===== src/rtl/uart_tx_frame_fsm_if.sv =====
// Handshake and line signals between the UART transmit front end
// (parity_calculator plus whoever requests a word) and the frame serializer.
interface uart_tx_frame_fsm_if #(
    parameter int DATA_WIDTH = 8
);
    logic                  data_valid;
    logic [DATA_WIDTH-1:0] parallel_data;
    logic                  parity_enable;
    logic                  parity_bit;
    logic                  serial_data;
    logic                  busy;

    // Requesting side: offers a word and its parity, watches the TX line
    modport master (
        output data_valid,
        output parallel_data,
        output parity_enable,
        output parity_bit,
        input  serial_data,
        input  busy
    );

    // Serializer side: consumes the request and drives the TX line
    modport slave (
        input  data_valid,
        input  parallel_data,
        input  parity_enable,
        input  parity_bit,
        output serial_data,
        output busy
    );
endinterface


===== src/rtl/uart_tx_frame_fsm.sv =====
// UART transmit frame controller: accepts a parallel word on a valid pulse
// and shifts out start bit, data bits LSB first, optional parity bit and
// STOP_BITS stop bits, one bit per clk cycle. The line idles high.
module uart_tx_frame_fsm #(
    parameter int DATA_WIDTH = 8,
    parameter int STOP_BITS  = 1
) (
    input logic                clk,
    input logic                reset,
    uart_tx_frame_fsm_if.slave bus
);

    localparam int CNT_W = (DATA_WIDTH > 1) ? $clog2(DATA_WIDTH) : 1;
    localparam logic [CNT_W-1:0] LAST_BIT  = CNT_W'(DATA_WIDTH - 1);
    localparam logic             LAST_STOP = (STOP_BITS == 2);

    localparam logic [2:0] IDLE   = 3'd0;
    localparam logic [2:0] START  = 3'd1;
    localparam logic [2:0] DATA   = 3'd2;
    localparam logic [2:0] PARITY = 3'd3;
    localparam logic [2:0] STOP   = 3'd4;

    logic [2:0]            state_q,          state_d;
    logic [DATA_WIDTH-1:0] shift_q,          shift_d;
    logic [CNT_W-1:0]      bit_cnt_q,        bit_cnt_d;
    logic                  stop_cnt_q,       stop_cnt_d;
    logic                  parity_hold_q,    parity_hold_d;
    logic                  parity_en_hold_q, parity_en_hold_d;
    logic                  serial_q,         serial_d;
    logic                  busy_q,           busy_d;

    // Next-state logic: each branch decides the bit to present in the coming cycle
    always_comb begin
        state_d          = state_q;
        shift_d          = shift_q;
        bit_cnt_d        = bit_cnt_q;
        stop_cnt_d       = stop_cnt_q;
        parity_hold_d    = parity_hold_q;
        parity_en_hold_d = parity_en_hold_q;
        serial_d         = serial_q;
        busy_d           = busy_q;

        case (state_q)
            IDLE: begin
                serial_d = 1'b1;
                busy_d   = 1'b0;
                if (bus.data_valid && !busy_q) begin
                    shift_d          = bus.parallel_data;
                    parity_en_hold_d = bus.parity_enable;
                    busy_d           = 1'b1;
                    serial_d         = 1'b0;
                    state_d          = START;
                end
            end

            START: begin
                parity_hold_d = bus.parity_bit;
                serial_d      = shift_q[0];
                shift_d       = shift_q >> 1;
                bit_cnt_d     = '0;
                state_d       = DATA;
            end

            DATA: begin
                if (bit_cnt_q == LAST_BIT) begin
                    if (parity_en_hold_q) begin
                        serial_d = parity_hold_q;
                        state_d  = PARITY;
                    end else begin
                        serial_d   = 1'b1;
                        stop_cnt_d = 1'b0;
                        state_d    = STOP;
                    end
                end else begin
                    serial_d  = shift_q[0];
                    shift_d   = shift_q >> 1;
                    bit_cnt_d = bit_cnt_q + 1'b1;
                end
            end

            PARITY: begin
                serial_d   = 1'b1;
                stop_cnt_d = 1'b0;
                state_d    = STOP;
            end

            STOP: begin
                serial_d = 1'b1;
                if (stop_cnt_q == LAST_STOP) begin
                    busy_d  = 1'b0;
                    state_d = IDLE;
                end else begin
                    stop_cnt_d = stop_cnt_q + 1'b1;
                end
            end

            default: begin
                serial_d = 1'b1;
                busy_d   = 1'b0;
                state_d  = IDLE;
            end
        endcase
    end

    // State registers; reset aborts any frame and returns the line high at once
    always_ff @(posedge clk) begin
        if (reset) begin
            state_q          <= IDLE;
            shift_q          <= '0;
            bit_cnt_q        <= '0;
            stop_cnt_q       <= 1'b0;
            parity_hold_q    <= 1'b0;
            parity_en_hold_q <= 1'b0;
            serial_q         <= 1'b1;
            busy_q           <= 1'b0;
        end else begin
            state_q          <= state_d;
            shift_q          <= shift_d;
            bit_cnt_q        <= bit_cnt_d;
            stop_cnt_q       <= stop_cnt_d;
            parity_hold_q    <= parity_hold_d;
            parity_en_hold_q <= parity_en_hold_d;
            serial_q         <= serial_d;
            busy_q           <= busy_d;
        end
    end

    assign bus.serial_data = serial_q;
    assign bus.busy        = busy_q;

endmodule


===== src/flat_wrapper.sv =====
// flat-port wrapper written by rule: the top's interface ports become plain ports
module uart_tx_frame_fsm_flat 
#(
    parameter int DATA_WIDTH = 8,
    parameter int STOP_BITS  = 1
)
  (clk, reset, bus_data_valid, bus_parallel_data, bus_parity_enable, bus_parity_bit, bus_serial_data, bus_busy);
  uart_tx_frame_fsm_if #(.DATA_WIDTH(DATA_WIDTH)) bus_i ();
  input logic clk;
  input logic reset;
  input wire logic [$bits(bus_i.data_valid)-1:0] bus_data_valid;
  input wire logic [$bits(bus_i.parallel_data)-1:0] bus_parallel_data;
  input wire logic [$bits(bus_i.parity_enable)-1:0] bus_parity_enable;
  input wire logic [$bits(bus_i.parity_bit)-1:0] bus_parity_bit;
  output wire logic [$bits(bus_i.serial_data)-1:0] bus_serial_data;
  output wire logic [$bits(bus_i.busy)-1:0] bus_busy;
  assign bus_i.data_valid = bus_data_valid;
  assign bus_i.parallel_data = bus_parallel_data;
  assign bus_i.parity_enable = bus_parity_enable;
  assign bus_i.parity_bit = bus_parity_bit;
  assign bus_serial_data = bus_i.serial_data;
  assign bus_busy = bus_i.busy;
  uart_tx_frame_fsm #(.DATA_WIDTH(DATA_WIDTH), .STOP_BITS(STOP_BITS)) u_core (.clk(clk), .reset(reset), .bus(bus_i));
endmodule

===== config.mk =====
export PLATFORM = asap7
export DESIGN_NAME = uart_tx_frame_fsm_flat
export DESIGN_NICKNAME = d
export VERILOG_FILES = /design/src/rtl/uart_tx_frame_fsm_if.sv /design/src/rtl/uart_tx_frame_fsm.sv /design/src/flat_wrapper.sv
export SDC_FILE = /design/constraint.sdc
export NUM_CORES = 1
export LEC_CHECK = 0
export ABC_CLOCK_PERIOD_IN_PS = 210
export BUFFER_PORTS_ARGS = -buffer_cell BUFx2_ASAP7_75t_R
export CAP_MARGIN = 20
export CORE_MARGIN = 1
export CORE_UTILIZATION = 51
export CORNER = BC
export CTS_BUF_LIST = BUFx4_ASAP7_75t_R
export DETAILED_ROUTE_END_ITERATION = 12
export PLACE_DENSITY = 0.84
export SLEW_MARGIN = 20
export SYNTH_ARGS = -nofsm -noshare
export SYNTH_HDL_FRONTEND = slang
export SYNTH_SLANG_ARGS = --single-unit

===== constraint.sdc =====
# times in ps, capacitances in fF
create_clock -name clk -period 210 [get_ports clk]
set_input_delay 10.5 -clock clk [delete_from_list [all_inputs] [get_ports clk]]
set_output_delay 10.5 -clock clk [all_outputs]
set_load 2 [all_outputs]

==> flow_summary_export.csv, run 1 <==
group,metric,value,unit
sta,setup_tns,0,ps
worst_setup_path,cp_cell_sequence,"XNOR2x1 -> BUFx3 -> OAI21x1 -> AND4x2 -> AOI211x1",
worst_setup_path,crit_type,"reg -> reg",
detailed_routing,drt-vias-per-instance,6.40,
worst_setup_path,cp_top_family,"flip-flops",
worst_setup_path,crit_slowest_cell,"DFFHQNx1",
worst_setup_path,worstSetupEndpointType,"flop",
clock_tree,clockBufferDepth,2,
synth,syn_nets,123,
sta,hold_viol,0,
cells_and_area,multi_input_area,8.76,sq um
place,gp_congestion,0.463,
sta,finalCriticalPeriod,184,ps
power_and_ir_drop,p_per_area,40100,nW/um^2
place,port_buffers,14,
global_route,overflow,0,
cells_and_area,instances_no_fill,163,
die,core-area,27.7,sq um
clock_tree,cts_root_buffer,"BUFx4",
sta,worst_slack,25.5,ps
synth,ys_seq_area_frac,0.343,
worst_setup_path,ff2ff_setup_slack,26,ps
worst_setup_path,slowest_delay,58,ps
synth,synthTopCellsByArea,"DFFHQNx1, AOI211x1, OAI21x1",
sta,hold_slack,2.59,ps
worst_setup_path,critPathMaxFanout,14,
synth,synth_cell_types,29,
global_route,grt_max_degree,16,
synth,syn_avg_cell_area,0.139,sq um
place,place_area,16.9,sq um
die,rows,19,
sta,relSlewSlack,0.728,
synth,synth_common_cells,"DFFHQNx1, AOI211x1, INVx1",
job,drv_cap,0,
worst_setup_path,cp.arrival,210,ps
worst_setup_path,cp.buffers_inverters,1,
synth,synth_top_area_cell,"DFFHQNx1",
detailed_routing,drt_iter0_drc,37,
synth,synth_seq_cells,18,
sta,setup_viol,0,
power_and_ir_drop,peakVddDrop,17.2,mV
synth,syn_inst,110,
worst_setup_path,startpoint_type,"flop",
sta,final_max_slew_viol_count,0,
detailed_routing,drt_first_pass_iters,2,
detailed_routing,drc,0,
cells_and_area,antennaDiodeCount,0,
synth,async_flop_share,0,
detailed_routing,drtAntennaViolNets,0,
die,fp.dieH,7.48,um
sta,finClkSkew,1.93,ps
detailed_routing,wl_per_cell,1.52,um
clock_tree,htree_levels,1,
synth,yosys_warnings,1,
place,place_ws,24.5,ps
detailed_routing,vias,1044,
power_and_ir_drop,static-leakage-power,9.97,nW
global_route,grt_pass1_wl,425,um
die,start_util,0.553,
worst_hold_path,hp-class,"in -> reg",
synth,syn-cell-area,15.3,sq um
cells_and_area,regArea,5.25,sq um
die,dieArea,55.9,sq um
synth,synthFlopType,"DFFHQNx1",
global_route,grt_pass1_vias,1021,
global_route,track_usage,0.0566,
synth,yosysMostFrequentCell,"DFFHQNx1",
clock_tree,cts_buffers,3,
place,hpwl,189,um
cells_and_area,fin_nets,140,
run_status,outcome,"completed",
synth,synth_top_area_frac,0.343,
sta,rsz0062_at_grt,"no",
sta,timing.final.crit_share,0.879,
place,placed_cells,158,
die,die_w,7.48,um
clock_tree,cts_sinks,18,
detailed_routing,wl,247,um
cells_and_area,final_cell_area,17.4,sq um
worst_setup_path,critPathRequiredTime,236,ps
sta,max_freq,5420,MHz
clock_tree,cts_tree,"built",
cells_and_area,drive_above_1_share,0.392,
cells_and_area,fillers,142,
sta,max_slew.worst_pin.slew,87.0,ps
clock_tree,cts.reportedPaths.clkPinSlew,15,ps
cells_and_area,area_delta_synth_final,13.3,%
die,io_pins,15,
clock_tree,clk_latency,38,ps
-- per-layer routing --
metal  wire length, um  vias to the layer above  share of wire  global-route usage
M6                   0                        0              0                   0
M3                 123                       41           0.50               0.113
M5                  13                        0          0.053              0.0266
M4                  13                       14          0.053              0.0130
M7                   0                        -              0                   0
M1                   -                      427              -                   -
M2                  97                      562           0.39               0.123
-- cell families after synthesis --
group | Yosys count | share of synthesized area
DFF | 18 | 0.343
and+or+nand+nor | 43 | 0.290
AOI/OAI and AO/OA | 30 | 0.261
xor gates and xnor gates | 2 | 0.0219
buffers and inverters | 17 | 0.0848
-- flip-flops by register name, summed over array words and instances (netlist names) --
signal / flops
u_core.parity_en_hold_q: 1
u_core.bit_cnt_q: 3
u_core.bus.serial_data: 1
u_core.bus.busy: 1
u_core.parity_hold_q: 1
u_core.shift_q: 8
u_core.state_q: 3
-- area by class of cell --
| class | count | share of cell area |
|---|---|---|
| Clock buffer | 3 | 0.0176 |
| Timing Repair Buffer | 20 | 0.0874 |
| Tap cell | 38 | 0.0639 |
| Inverter | 9 | 0.0235 |
| Sequential cell | 18 | 0.303 |
| Multi-Input combinational cell | 75 | 0.505 |
-- metrics by stage --
stage	power (mW)	utilization
floorplan	0.608	-
global placement	0.619	0.610
detailed placement	0.626	0.610
CTS	0.696	0.626
global route	0.717	0.626
finish	0.696	0.626
-- worst register-to-register path, delay by kind of cell, from the launching register on --
kind	cells	stage delay [ps]
flip-flops	1	58
XOR/XNOR	1	54
buffers and inverters	1	28
AO/OA/AOI/OAI	2	18
AND/OR/NAND/NOR	1	15
-- path summary, 6_finish.rpt --
kind	startpoint	end	cells after the start
setup / recovery	u_core.state_q[0]	u_core.shift_q[5]	5
hold / removal	bus_parallel_data[7]	u_core.shift_q[7]	4
setup reg to reg	u_core.state_q[0]	u_core.shift_q[5]	5
hold reg to reg	u_core.shift_q[3]	u_core.shift_q[3]	1
-- power breakdown --
part,leakage (nW),internal (mW),switching [mW]
clock,0.228,0.0345,0.0394
sequential,2.89,0.210,0.0412
combinational,6.85,0.178,0.193
total,9.97,0.422,0.274
-- timing repair --
| action | in CTS | in global routing |
|---|---|---|
| setup buffers | 0 | 0 |
| hold buffers | 2 | 0 |
| endpoints found under the hold margin | 12 | 0 |
| gates resized for setup | 0 | 0 |
-- layout by cell type, fill, tap and decap left out, types with 2 or more instances in the layout --
cell type and n:
AND4x1 3, AO21x1 2, AND4x2 6, DFFHQNx1 18, BUFx2 16, BUFx4 3
BUFx3 4, AOI21x1 5, NAND3x1 2, AOI211x1 8, NAND2x1 6, OAI21x1 7
OR3x2 7, INVx1 8, NOR2x1 4, OR3x1 7, AND3x1 3, OA211x2 6
No activity file was read; power rests on OpenSTA's default activity.
==> run 2, diff against run 1 <==
--- a/config.mk
+++ b/config.mk
@@ -13,7 +13,7 @@
 export CORNER = BC
 export CTS_BUF_LIST = BUFx4_ASAP7_75t_R
 export DETAILED_ROUTE_END_ITERATION = 12
-export PLACE_DENSITY = 0.84
+export PLACE_DENSITY = 0.73
 export SLEW_MARGIN = 20
 export SYNTH_ARGS = -nofsm -noshare
 export SYNTH_HDL_FRONTEND = slang
==> flow_summary_export.csv, run 2 (synthesis gave the netlist of run 1 again) <==
group,metric,value,unit
worst_setup_path,crit_start,"u_core.state_q[0]",
power_and_ir_drop,peakVddDrop,16.5,mV
job,drv_cap,0,
global_route,grt_pass1_vias,1133,
worst_setup_path,cp.arrival,208,ps
cells_and_area,final_common_cell,"DFFHQNx1",
global_route,track_usage,0.0594,
power_and_ir_drop,p_per_area,40200,nW/um^2
worst_setup_path,cp.buffers_inverters,1,
global_route,grt_pass1_wl,453,um
clock_tree,cts_sinks,18,
worst_setup_path,cp_top_family,"flip-flops",
worst_setup_path,crit_type,"reg -> reg",
sta,hold_viol,0,
clock_tree,cts_setup_buffers,0,
sta,max_freq,5490,MHz
sta,final_max_slew_viol_count,0,
cells_and_area,fin_nets,141,
cells_and_area,largest_reg_flops,8,
clock_tree,cts_tree,"built",
place,placed_cells,159,
detailed_routing,drtAntennaViolNets,0,
global_route,grt_max_degree,17,
worst_setup_path,cp_cell_sequence,"BUFx3 -> AND2x4 -> AOI21x1 -> NAND2x2 -> AOI211x1",
die,rows,19,
place,gp_congestion,0.469,
worst_setup_path,crit_slowest_cell,"DFFHQNx1",
sta,finClkSkew,1.87,ps
worst_setup_path,critPathMaxFanout,11,
sta,finalCriticalPeriod,182,ps
detailed_routing,m4_length,20,um
clock_tree,hold_buffers,2,
worst_setup_path,worstSetupEndpointType,"flop",
die,start_util,0.553,
die,die_w,7.48,um
die,io_pins,15,
clock_tree,cts_resized,0,
detailed_routing,wl,246,um
clock_tree,cts_root_buffer,"BUFx4",
die,dieArea,55.9,sq um
place,port_buffers,14,
worst_hold_path,hold_start,"bus_parallel_data[7]",
cells_and_area,multi_input_area,8.76,sq um
cells_and_area,largest_register,"u_core.shift_q",
cells_and_area,instances_no_fill,165,
cells_and_area,biggestRegsByFlops,"u_core.shift_q: 8 flops, u_core.bit_cnt_q: 3 flops, u_core.state_q: 3 flops",
cells_and_area,regArea,5.25,sq um
clock_tree,clockBufferDepth,2,
worst_hold_path,hp-class,"in -> reg",
run_status,outcome,"completed",
die,fp.dieH,7.48,um
detailed_routing,drc,0,
detailed_routing,drt-vias-per-instance,6.35,
detailed_routing,vias,1048,
clock_tree,cts_buffers,3,
worst_setup_path,startpoint_type,"flop",
detailed_routing,wl_m3,117,um
cells_and_area,fillers,157,
worst_setup_path,critPathRequiredTime,236,ps
sta,setup_viol,0,
global_route,overflow,0,
sta,rsz0062_at_grt,"no",
detailed_routing,wl_m2,93,um
sta,relSlewSlack,0.718,
clock_tree,htree_levels,1,
sta,timing.final.crit_share,0.868,
cells_and_area,area_delta_synth_final,14.3,%
clock_tree,cts.reportedPaths.clkPinSlew,16,ps
detailed_routing,wl_per_cell,1.49,um
cells_and_area,drive_above_1_share,0.402,
cells_and_area,antennaDiodeCount,0,
sta,max_slew.worst_pin.slew,90.1,ps
cells_and_area,final_cell_mix,"DFFHQNx1, BUFx2, INVx1, AOI211x1",
power_and_ir_drop,static-leakage-power,10.1,nW
place,hpwl,184,um
clock_tree,clk_latency,38,ps
sta,setup_tns,0,ps
detailed_routing,drt_iter0_drc,9,
worst_setup_path,r2r-start,"u_core.state_q[0]",
worst_setup_path,slowest_delay,53,ps
detailed_routing,drt_first_pass_iters,2,
die,core-area,27.7,sq um
## run 2: cell count changes in the layout (fill, tap and decap cells not counted)
cell | previous run | this run
INVx2 | 1 | 2
BUFx3 | 4 | 5
## run 2: report_power, final
group,total (mW),switching [mW],internal [mW],leakage [nW]
Sequential,0.245,0.0354,0.210,2.89
Clock,0.0783,0.0424,0.0359,0.261
Combinational,0.380,0.199,0.181,6.96
Total,0.703,0.277,0.426,10.1
## run 2: per-layer routing
layer	share of wire	track usage
M2	0.38	0.127
M3	0.48	0.118
M4	0.081	0.0167
M5	0.057	0.0288
M6	0	0
M7	0	0
## run 2: tightest hold or removal path: stages
cell     delay (ps)
BUFx2            11
OA21x2           12
NAND3x1          12
AOI21x1           7
## run 2: area by class of cell
| class | instances | share of cell area |
|---|---|---|
| multi-input cells | 75 | 0.501 |
| repair buffers | 21 | 0.0917 |
| well taps | 38 | 0.0633 |
| flip-flops and latches | 18 | 0.300 |
| inverters | 9 | 0.0233 |
| clock inverters | 1 | 0.00333 |
| clock buffers | 3 | 0.0175 |
## run 2: stage by stage
step	hold slack (ps)	area (sq um)	utilization	setup slack [ps]	power, mW
global placement	33.0	17.0	0.613	29.8	0.625
detailed placement	33.0	17.0	0.613	27.7	0.629
floorplan	5.76	15.3	-	47.2	0.608
finish	2.03	17.5	0.632	27.7	0.703
CTS	2.09	17.5	0.632	28.2	0.705
global route	2.39	17.5	0.632	21.7	0.730
## run 2: final timing paths
check / slack [ps] / endpoint / cells after the start
hold reg to reg: 40 / u_core.shift_q[5] / 1
setup reg to reg: 28 / u_core.shift_q[0] / 5
hold / removal: 2 / u_core.shift_q[7] / 4
setup / recovery: 28 / u_core.shift_q[0] / 5
==> run 3, diff against run 2 <==
--- a/config.mk
+++ b/config.mk
@@ -11,7 +11,6 @@
 export CORE_MARGIN = 1
 export CORE_UTILIZATION = 51
 export CORNER = BC
-export CTS_BUF_LIST = BUFx4_ASAP7_75t_R
 export DETAILED_ROUTE_END_ITERATION = 12
 export PLACE_DENSITY = 0.73
 export SLEW_MARGIN = 20
==> flow_summary_export.csv, run 3 (synthesis gave the netlist of run 1 again) <==
group,metric,value,unit
run_status,outcome,"completed",
place,place_area,17.0,sq um
worst_setup_path,crit_type,"reg -> reg",
cells_and_area,fin_nets,141,
place,hpwl,184,um
power_and_ir_drop,static-leakage-power,10.1,nW
power_and_ir_drop,internal-power,0.420,mW
global_route,grt_max_degree,17,
clock_tree,cts.reportedPaths.clkPinSlew,25,ps
worst_setup_path,slowest_delay,55,ps
clock_tree,cts_root_buffer,"BUFx2",
detailed_routing,drt_iter0_drc,8,
power_and_ir_drop,peakVddDrop,16.1,mV
cells_and_area,fillers,155,
die,fp.dieH,7.48,um
die,dieArea,55.9,sq um
cells_and_area,biggestRegsByFlops,"u_core.shift_q: 8 flops, u_core.bit_cnt_q: 3 flops, u_core.state_q: 3 flops",
detailed_routing,drt_first_pass_iters,2,
detailed_routing,drt-vias-per-instance,6.42,
global_route,track_usage,0.0584,
clock_tree,cts_tree,"built",
worst_setup_path,startpoint_type,"flop",
sta,hold_viol,0,
cells_and_area,antennaDiodeCount,0,
place,gp_congestion,0.469,
cells_and_area,drive_above_1_share,0.402,
global_route,grt_pass1_wl,449,um
sta,finalCriticalPeriod,185,ps
detailed_routing,wl,245,um
clock_tree,htree_levels,1,
job,drv_cap,0,
clock_tree,clk_latency,34,ps
worst_hold_path,hold_start,"bus_parallel_data[7]",
worst_setup_path,crit_start,"u_core.state_q[0]",
clock_tree,clockBufferDepth,2,
clock_tree,cts_sinks,18,
worst_setup_path,cp.arrival,206,ps
cells_and_area,largest_reg_flops,8,
worst_setup_path,cp_cell_sequence,"BUFx3 -> AND2x4 -> AOI21x1 -> NAND2x2 -> AOI211x1",
place,placed_cells,159,
worst_setup_path,cp_top_family,"flip-flops",
cells_and_area,area_delta_synth_final,14.1,%
place,port_buffers,14,
worst_hold_path,hp-class,"in -> reg",
die,start_util,0.553,
cells_and_area,instances_no_fill,165,
sta,relSlewSlack,0.722,
die,core-area,27.7,sq um
global_route,grt_pass1_vias,1133,
sta,final_max_slew_viol_count,0,
sta,setup_tns,0,ps
worst_setup_path,cp.buffers_inverters,1,
power_and_ir_drop,switching_share,0.397,
clock_tree,cts_setup_buffers,0,
die,io_pins,15,
detailed_routing,drtAntennaViolNets,0,
worst_setup_path,critPathRequiredTime,231,ps
cells_and_area,largest_register,"u_core.shift_q",
sta,max_freq,5400,MHz
worst_setup_path,worstSetupEndpointType,"flop",
detailed_routing,vias,1060,
power_and_ir_drop,share_comb_of_total_power,0.545,
global_route,overflow,0,
power_and_ir_drop,p_per_area,39900,nW/um^2
sta,rsz0062_at_grt,"no",
worst_setup_path,critPathMaxFanout,11,
power_and_ir_drop,switchingPower,0.277,mW
detailed_routing,drc,0,
power_and_ir_drop,seqPwrFrac,0.351,
worst_setup_path,r2r-start,"u_core.state_q[0]",
sta,finClkSkew,3.25,ps
sta,timing.final.crit_share,0.882,
power_and_ir_drop,power_frac_clock,0.105,
worst_setup_path,crit_slowest_cell,"DFFHQNx1",
cells_and_area,final_cell_area,17.5,sq um
cells_and_area,final_common_cell,"BUFx2",
detailed_routing,wl_per_cell,1.48,um
sta,setup_viol,0,
die,die_w,7.48,um
clock_tree,cts_buffers,3,
cells_and_area,final_cell_mix,"BUFx2, DFFHQNx1, INVx1, AOI211x1",
die,rows,19,
sta,max_slew.worst_pin.slew,88.9,ps
==> run 3: changes by cell type in the layout (fill, tap and decap cells not counted) <==
cell,before,now
BUFx2,16,19
BUFx4,3,0
BUFx4f,0,1
INVx2,2,1
==> run 3: timing repair <==
action                                  4_1_cts  5_1_grt
endpoints found under the setup margin        0        0
endpoints found under the hold margin        11        0
hold buffers                                  2        0
resized for setup                             0        0
==> run 3: layout make-up <==
cell class,count,area (sq um),area share
inverters,9,0.408,0.0234
clock buffers,4,0.335,0.0192
repair buffers,21,1.60,0.0918
multi-input cells,75,8.76,0.502
well taps,38,1.11,0.0634
flip-flops and latches,18,5.25,0.301
==> run 3: worst paths after layout <==
check                                         end  cells after the start  slack [ps]
worst min register to register  u_core.shift_q[5]                      1          40
worst max register to register  u_core.shift_q[0]                      5          25
worst min-delay path            u_core.shift_q[7]                      4           5
worst max-delay path            u_core.shift_q[0]                      5          25
==> run 3: tightest hold or removal path, stage by stage <==
cell and delay, ps:
BUFx2 11, OA21x2 12, NAND3x1 12, AOI21x1 7
==> run 3: per-stage QoR <==
step / total power, mW / hold slack [ps] / setup WS [ps] / util
after global routing: 0.723 / 5.55 / 19.6 / 0.631
final: 0.697 / 5.37 / 24.8 / 0.631
after global placement: 0.625 / 33.0 / 29.8 / 0.613
after CTS: 0.698 / 5.78 / 26.2 / 0.631
after floorplan: 0.608 / 5.76 / 47.2 / -
after detailed placement: 0.629 / 33.0 / 27.7 / 0.613
==> run 3: per-layer routing <==
layer	vias up	GRT usage	wire length, um	part of all wire
M7	-	0	0	0
M6	0	0	0	0
M5	0	0.0251	12	0.049
M4	12	0.0174	15	0.061
M3	54	0.117	118	0.48
M2	565	0.125	98	0.40
M1	429	-	-	-
==> run 3: power by group through the flow <==
stage / Combinational [mW] / Sequential [mW] / Clock [mW]
after global placement: 0.376 / 0.250 / 0
after detailed placement: 0.378 / 0.251 / 0
after global routing: 0.399 / 0.248 / 0.0761
after CTS: 0.380 / 0.245 / 0.0727
final: 0.380 / 0.244 / 0.0729
after floorplan: 0.366 / 0.242 / 0
